## src/rtl/ifetch_icache.sv

```systemverilog
// ifetch_icache: fetch stage with a direct-mapped one-word-per-line instruction cache.
// Rev 1.0 - initial release.
`default_nettype none

module ifetch_icache #(
  parameter int          ICACHE_INDEX_BITS = 6,
  parameter logic [31:0] RESET_PC          = 32'h0
) (
  input  logic        clk_in,
  input  logic        rst_in,
  input  logic        rdy_in,
  output logic        if_read_or_not,
  output logic [31:0] intru_addr,
  input  logic        if_load_done,
  input  logic [31:0] mem_ctrl_instru_to_if,
  input  logic        jump_flag,
  input  logic [31:0] jump_addr,
  output logic        if_out_valid,
  input  logic        if_out_ready,
  output logic [31:0] if_out_instru,
  output logic [31:0] if_out_pc
);

  localparam int LINES = 1 << ICACHE_INDEX_BITS;
  localparam int TAG_W = 32 - ICACHE_INDEX_BITS - 2;

  typedef enum logic [1:0] {
    IDLE  = 2'd0,
    MISS  = 2'd1,
    DRAIN = 2'd2
  } state_t;

  state_t      state;
  logic [31:0] pc;
  logic [31:0] miss_addr;

  logic [LINES-1:0] line_valid;
  logic [TAG_W-1:0] tag_mem  [LINES];
  logic [31:0]      data_mem [LINES];

  logic [ICACHE_INDEX_BITS-1:0] idx;
  logic [TAG_W-1:0]             pc_tag;
  logic [ICACHE_INDEX_BITS-1:0] fill_idx;
  logic [TAG_W-1:0]             fill_tag;
  logic                         hit;
  logic                         slot_free;
  logic                         awaiting;
  logic                         fill;

  assign idx       = pc[ICACHE_INDEX_BITS+1:2];
  assign pc_tag    = pc[31:ICACHE_INDEX_BITS+2];
  assign fill_idx  = miss_addr[ICACHE_INDEX_BITS+1:2];
  assign fill_tag  = miss_addr[31:ICACHE_INDEX_BITS+2];
  assign hit       = line_valid[idx] && (tag_mem[idx] == pc_tag);
  assign slot_free = !if_out_valid || if_out_ready;
  assign awaiting  = (state == MISS) || (state == DRAIN);
  assign fill      = rdy_in && awaiting && if_load_done;

  // Request drops in the done cycle so memctrl never restarts the same read.
  assign if_read_or_not = awaiting && !if_load_done;
  assign intru_addr     = miss_addr;

  // Tag/data storage needs no reset; the valid bits guard it.
  always_ff @(posedge clk_in) begin
    if (fill) begin
      tag_mem[fill_idx]  <= fill_tag;
      data_mem[fill_idx] <= mem_ctrl_instru_to_if;
    end
  end

  always_ff @(posedge clk_in or negedge rst_in) begin
    if (!rst_in) begin
      state         <= IDLE;
      pc            <= RESET_PC;
      miss_addr     <= 32'h0;
      line_valid    <= '0;
      if_out_valid  <= 1'b0;
      if_out_instru <= 32'h0;
      if_out_pc     <= 32'h0;
    end else if (rdy_in) begin
      if (fill) begin
        line_valid[fill_idx] <= 1'b1;
      end
      case (state)
        IDLE: begin
          if (jump_flag) begin
            if_out_valid <= 1'b0;
            pc           <= jump_addr;
          end else if (slot_free) begin
            if (hit) begin
              if_out_valid  <= 1'b1;
              if_out_instru <= data_mem[idx];
              if_out_pc     <= pc;
              pc            <= pc + 32'd4;
            end else begin
              if_out_valid <= 1'b0;
              miss_addr    <= pc;
              state        <= MISS;
            end
          end
        end
        MISS: begin
          if (if_load_done) begin
            state <= IDLE;
            // A redirect landing on the done cycle discards the fetched word.
            if (jump_flag) begin
              pc <= jump_addr;
            end else begin
              if_out_valid  <= 1'b1;
              if_out_instru <= mem_ctrl_instru_to_if;
              if_out_pc     <= miss_addr;
              pc            <= miss_addr + 32'd4;
            end
          end else if (jump_flag) begin
            pc    <= jump_addr;
            state <= DRAIN;
          end
        end
        DRAIN: begin
          if (jump_flag) begin
            pc <= jump_addr;
          end
          if (if_load_done) begin
            state <= IDLE;
          end
        end
        default: state <= IDLE;
      endcase
    end
  end

endmodule

`default_nettype wire

```

## config.mk

```make
export PLATFORM = asap7
export DESIGN_NAME = ifetch_icache
export DESIGN_NICKNAME = d
export VERILOG_FILES = /design/src/rtl/ifetch_icache.sv
export SDC_FILE = /design/constraint.sdc
export NUM_CORES = 2
export LEC_CHECK = 0
export BUFFER_PORTS_ARGS = -buffer_cell BUFx2_ASAP7_75t_R
export CORE_UTILIZATION = 45
export CORNER = WC
export DETAILED_ROUTE_END_ITERATION = 8
export SYNTH_ARGS = -nofsm -noshare
export SYNTH_HDL_FRONTEND = slang
export SYNTH_SLANG_ARGS = --single-unit
```

## constraint.sdc

```tcl
# times in ps, capacitances in fF
create_clock -name clk_in -period 2470 [get_ports clk_in]
set_clock_uncertainty 10 [all_clocks]
set_input_delay 247 -clock clk_in [delete_from_list [all_inputs] [get_ports clk_in]]
set_output_delay 247 -clock clk_in [all_outputs]
set_load 5 [all_outputs]
```

==> metrics.yaml <==
outcome:
  status: "finished with violations"
  failed_checks: "slew limit"
final_layout:
  layout-drive-gt1-share_pct: 27.2
  layout.cells.non_filler: 20560
  fillers: 28635
  final_area_um2: 2650
  insertedDiodeCount: 0
  nets: 19467
  final_util_pct: 46.3
  mostFrequentLayoutCell: "DFFHQNx1"
  area_delta_synth_final_pct: 2.58
  final_cell_mix: "DFFHQNx1, AO21x1, NAND2x1, OA21x2, NOR2x1"
grt:
  grt_max_degree: 104
  grt_pass1_wl_um: 105000
  grt_usage_pct: 14.3
  grt_pass1_vias: 153319
  grt_overflow_total: 0
timing:
  tightest_slew_ps: 334
  period_share_pct: 73.3
  hold_viol: 0
  final_max_slew_viol_count: 14
  fmax_mhz: 552
  slew_headroom_pct: -4.26
  final-setup-viol-count: 0
  rsz0062_at_grt: "false"
  fin_tns_setup_ps: 0
  fin_crit_ps: 1812
clock_tree:
  clock-sinks: 3779
  post_cts.repair.setup_buffers: 0
  cts.path.max_buffers: 4
  clock_latency_ps: 189
  root_buffer: "BUFx16f"
  clk_pin_slew_worst_paths_ps: 23
  cts_buffers: 215
  cts_resized: 0
  cts_hold_buf: 0
  htreeDepth: 4
  cts_tree: "built"
place:
  place_area_um2: 2530
  port_buffers: 167
  placedCellCount: 20162
  place.gp.congestion: 0.584
  dpl.hpwl_um: 45500
pwr:
  leakage_nw: 35000
  combPwrFrac_pct: 40.0
  power_switching_mw: 2.08
  p_seq_share_pct: 38.1
  p_per_area_nw_per_um2: 2310
  clock_power_share_pct: 21.9
  swShare_pct: 34.0
  vdd_drop_max_mv: 1.21
  internal-power_mw: 4.00
  power_mw: 6.12
floorplan:
  die_w_um: 77.8
  core_area_um2: 5720
  io_pins: 168
  dieArea_um2: 6050
  die_height_um: 77.8
  start_util_pct: 45.2
  row_count: 280
detailed_routing:
  drt-m2-wl_um: 28900
  wl_per_cell_um: 3.70
  viasPerCell: 9.08
  wl_m3_um: 38000
  drtIter0Drc: 4307
  ant_nets: 0
  drt_first_pass_iters: 6
  wl_um: 76000
  route.vias.total: 186691
  wl_m4_um: 7400
  route.detailed.drc: 0
yosys:
  synth_compound_area_share_pct: 25.7
  synth-seq-cells: 3779
  synth_warnings: 1
  syn_inst: 20404
  synth.distinct_cells: 43
  synth_xor_area_share_pct: 0.287
  syn_area_um2: 2580
  synth_simple_gate_area_share_pct: 22.8
  syn_area_per_cell_um2: 0.127
  synth_comb_area_leader: "compound AO/OA/AOI/OAI gates"
  ys_seq_area_share_pct: 43.3
  synthAdderAreaFrac_pct: 0
run:
  cap_violations: 0
setup_path:
  endpoint_kind: "flip-flop"
  crit_start: "pc[2]$_DFFE_PN0P_"
  worstReg2RegStart: "pc[2]$_DFFE_PN0P_"
  r2r_cells: 17
  required_ps: 2613
  r2r_slack_ps: 658
  cp_max_fo: 79
  cp-start-kind: "flip-flop"
  crit_end: "pc[14]$_DFFE_PN0P_"
  cp_data_arrival_time_ps: 1954
  critPathKind: "reg -> reg"
  r2r-end: "pc[14]$_DFFE_PN0P_"
worst_hold_path:
  hold_path_class: "reg -> reg"
  hold_depth: 1
flip-flops by register name, indices dropped and copies added (netlist names):
signal / flops
data_mem: 2048
if_out_instru: 32
if_out_pc: 32
if_out_valid: 1
intru_addr: 32
line_valid: 64
pc: 32
state: 2
tag_mem: 1536
how the worst min path moves through the flow:
stage,end,slack (ps),from
detailed placement,line_valid[10]$_DFFE_PN0P_,69,line_valid[10]$_DFFE_PN0P_
global placement,line_valid[10]$_DFFE_PN0P_,69,line_valid[10]$_DFFE_PN0P_
finish,line_valid[15]$_DFFE_PN0P_,70,line_valid[15]$_DFFE_PN0P_
global route,if_out_pc[8]$_DFFE_PN0P_,61,rst_in
CTS,if_out_pc[8]$_DFFE_PN0P_,36,rst_in
floorplan,line_valid[10]$_DFFE_PN0P_,66,line_valid[10]$_DFFE_PN0P_
power groups by stage:
stage / clock (mW) / combinational [mW] / sequential [mW]
finish: 1.34 / 2.45 / 2.33
global route: 1.38 / 2.53 / 2.35
CTS: 1.34 / 2.43 / 2.33
detailed placement: 0 / 2.42 / 2.38
global placement: 0 / 2.42 / 2.38
floorplan: 0 / 2.04 / 2.34
critical path, stage by stage (launching register included):
cell and delay (ps):
DFFASRHQNx1 188, BUFx5 116, BUFx5 121, BUFx5 120, BUFx5 119, NAND2x1 29, OA211x2 62, OR3x1 46
AND3x1 26, OA21x2 43, OR4x1 83, XNOR2x2 49, OR5x1 74, OR5x1 90, BUFx2 96, NAND2x1 108
BUFx2 134, OA21x2 64
stage by stage:
| step | hold WS, ps | setup slack [ps] |
|---|---|---|
| global route | 60.9 | 641 |
| floorplan | 66.2 | 1611 |
| finish | 69.8 | 658 |
| CTS | 35.8 | 734 |
| detailed placement | 69.1 | 735 |
| global placement | 69.0 | 744 |
synthesized netlist by cell type:
library cell	number	area share [%]
OA222x2	2	0.014
AOI211x1	16	0.11
AO22x1	33	0.17
NAND2x1	2574	8.7
AOI21x1	90	0.41
AO31x2	2	0.018
OAI22x1	42	0.24
AND3x1	918	3.1
AND2x2	1148	3.9
XNOR2x1	2	0.014
AO221x1	124	0.70
NAND3x1	1	0.0062
AND5x1	10	0.045
BUFx6f	5	0.028
OR2x2	92	0.31
TIEHIx1	1	0.0017
NOR3x1	4	0.025
OA211x2	1143	5.2
BUFx2	2049	5.8
BUFx3	22	0.074
AND4x1	31	0.12
AOI221x1	11	0.087
AO33x2	16	0.090
AO22x2	2	0.011
XNOR2x2	38	0.24
OR4x1	45	0.18
OAI21x1	70	0.32
AO211x2	3	0.027
OA22x2	28	0.16
OA33x2	4	0.023
OA21x2	1680	6.6
AO21x1	3193	11
DFFASRHQNx1	195	2.9
INVx2	1	0.0023
OR3x1	588	2.0
AO32x1	18	0.081
OR5x1	22	0.099
XOR2x2	6	0.037
AOI22x1	21	0.12
DFFHQNx1	3584	40
NOR2x1	1279	4.3
AO222x2	72	0.49
INVx1	1219	2.1
logic make-up (layout without fill, tap and decap cells):
group,after synthesis,after routing
AOI/OAI and AO/OA,6570,6570
buffers and inverters,3296,2275
xor gates and xnor gates,46,46
DFF,3779,3779
other,1,195
and+or+nand+nor,6712,6712
final cells by class:
type,instances,area [um2],share of cell area [%]
multi-input cells,13328,1260,47.5
clock buffers,332,112,4.24
flip-flops and latches,3779,1120,42.2
repair buffers,658,60.0,2.26
well taps,983,28.7,1.08
tie cells,195,8.53,0.322
clock inverters,65,8.24,0.311
inverters,1220,54.3,2.05
metal layers:
layer  GRT usage (%)  part of all wire, %
M2              34.3                   38
M3              30.6                   50
M7                 0                    0
M4              2.36                  9.7
M6                 0               0.0013
M5              2.06                  2.2
No activity file was read; power rests on OpenSTA's default activity.
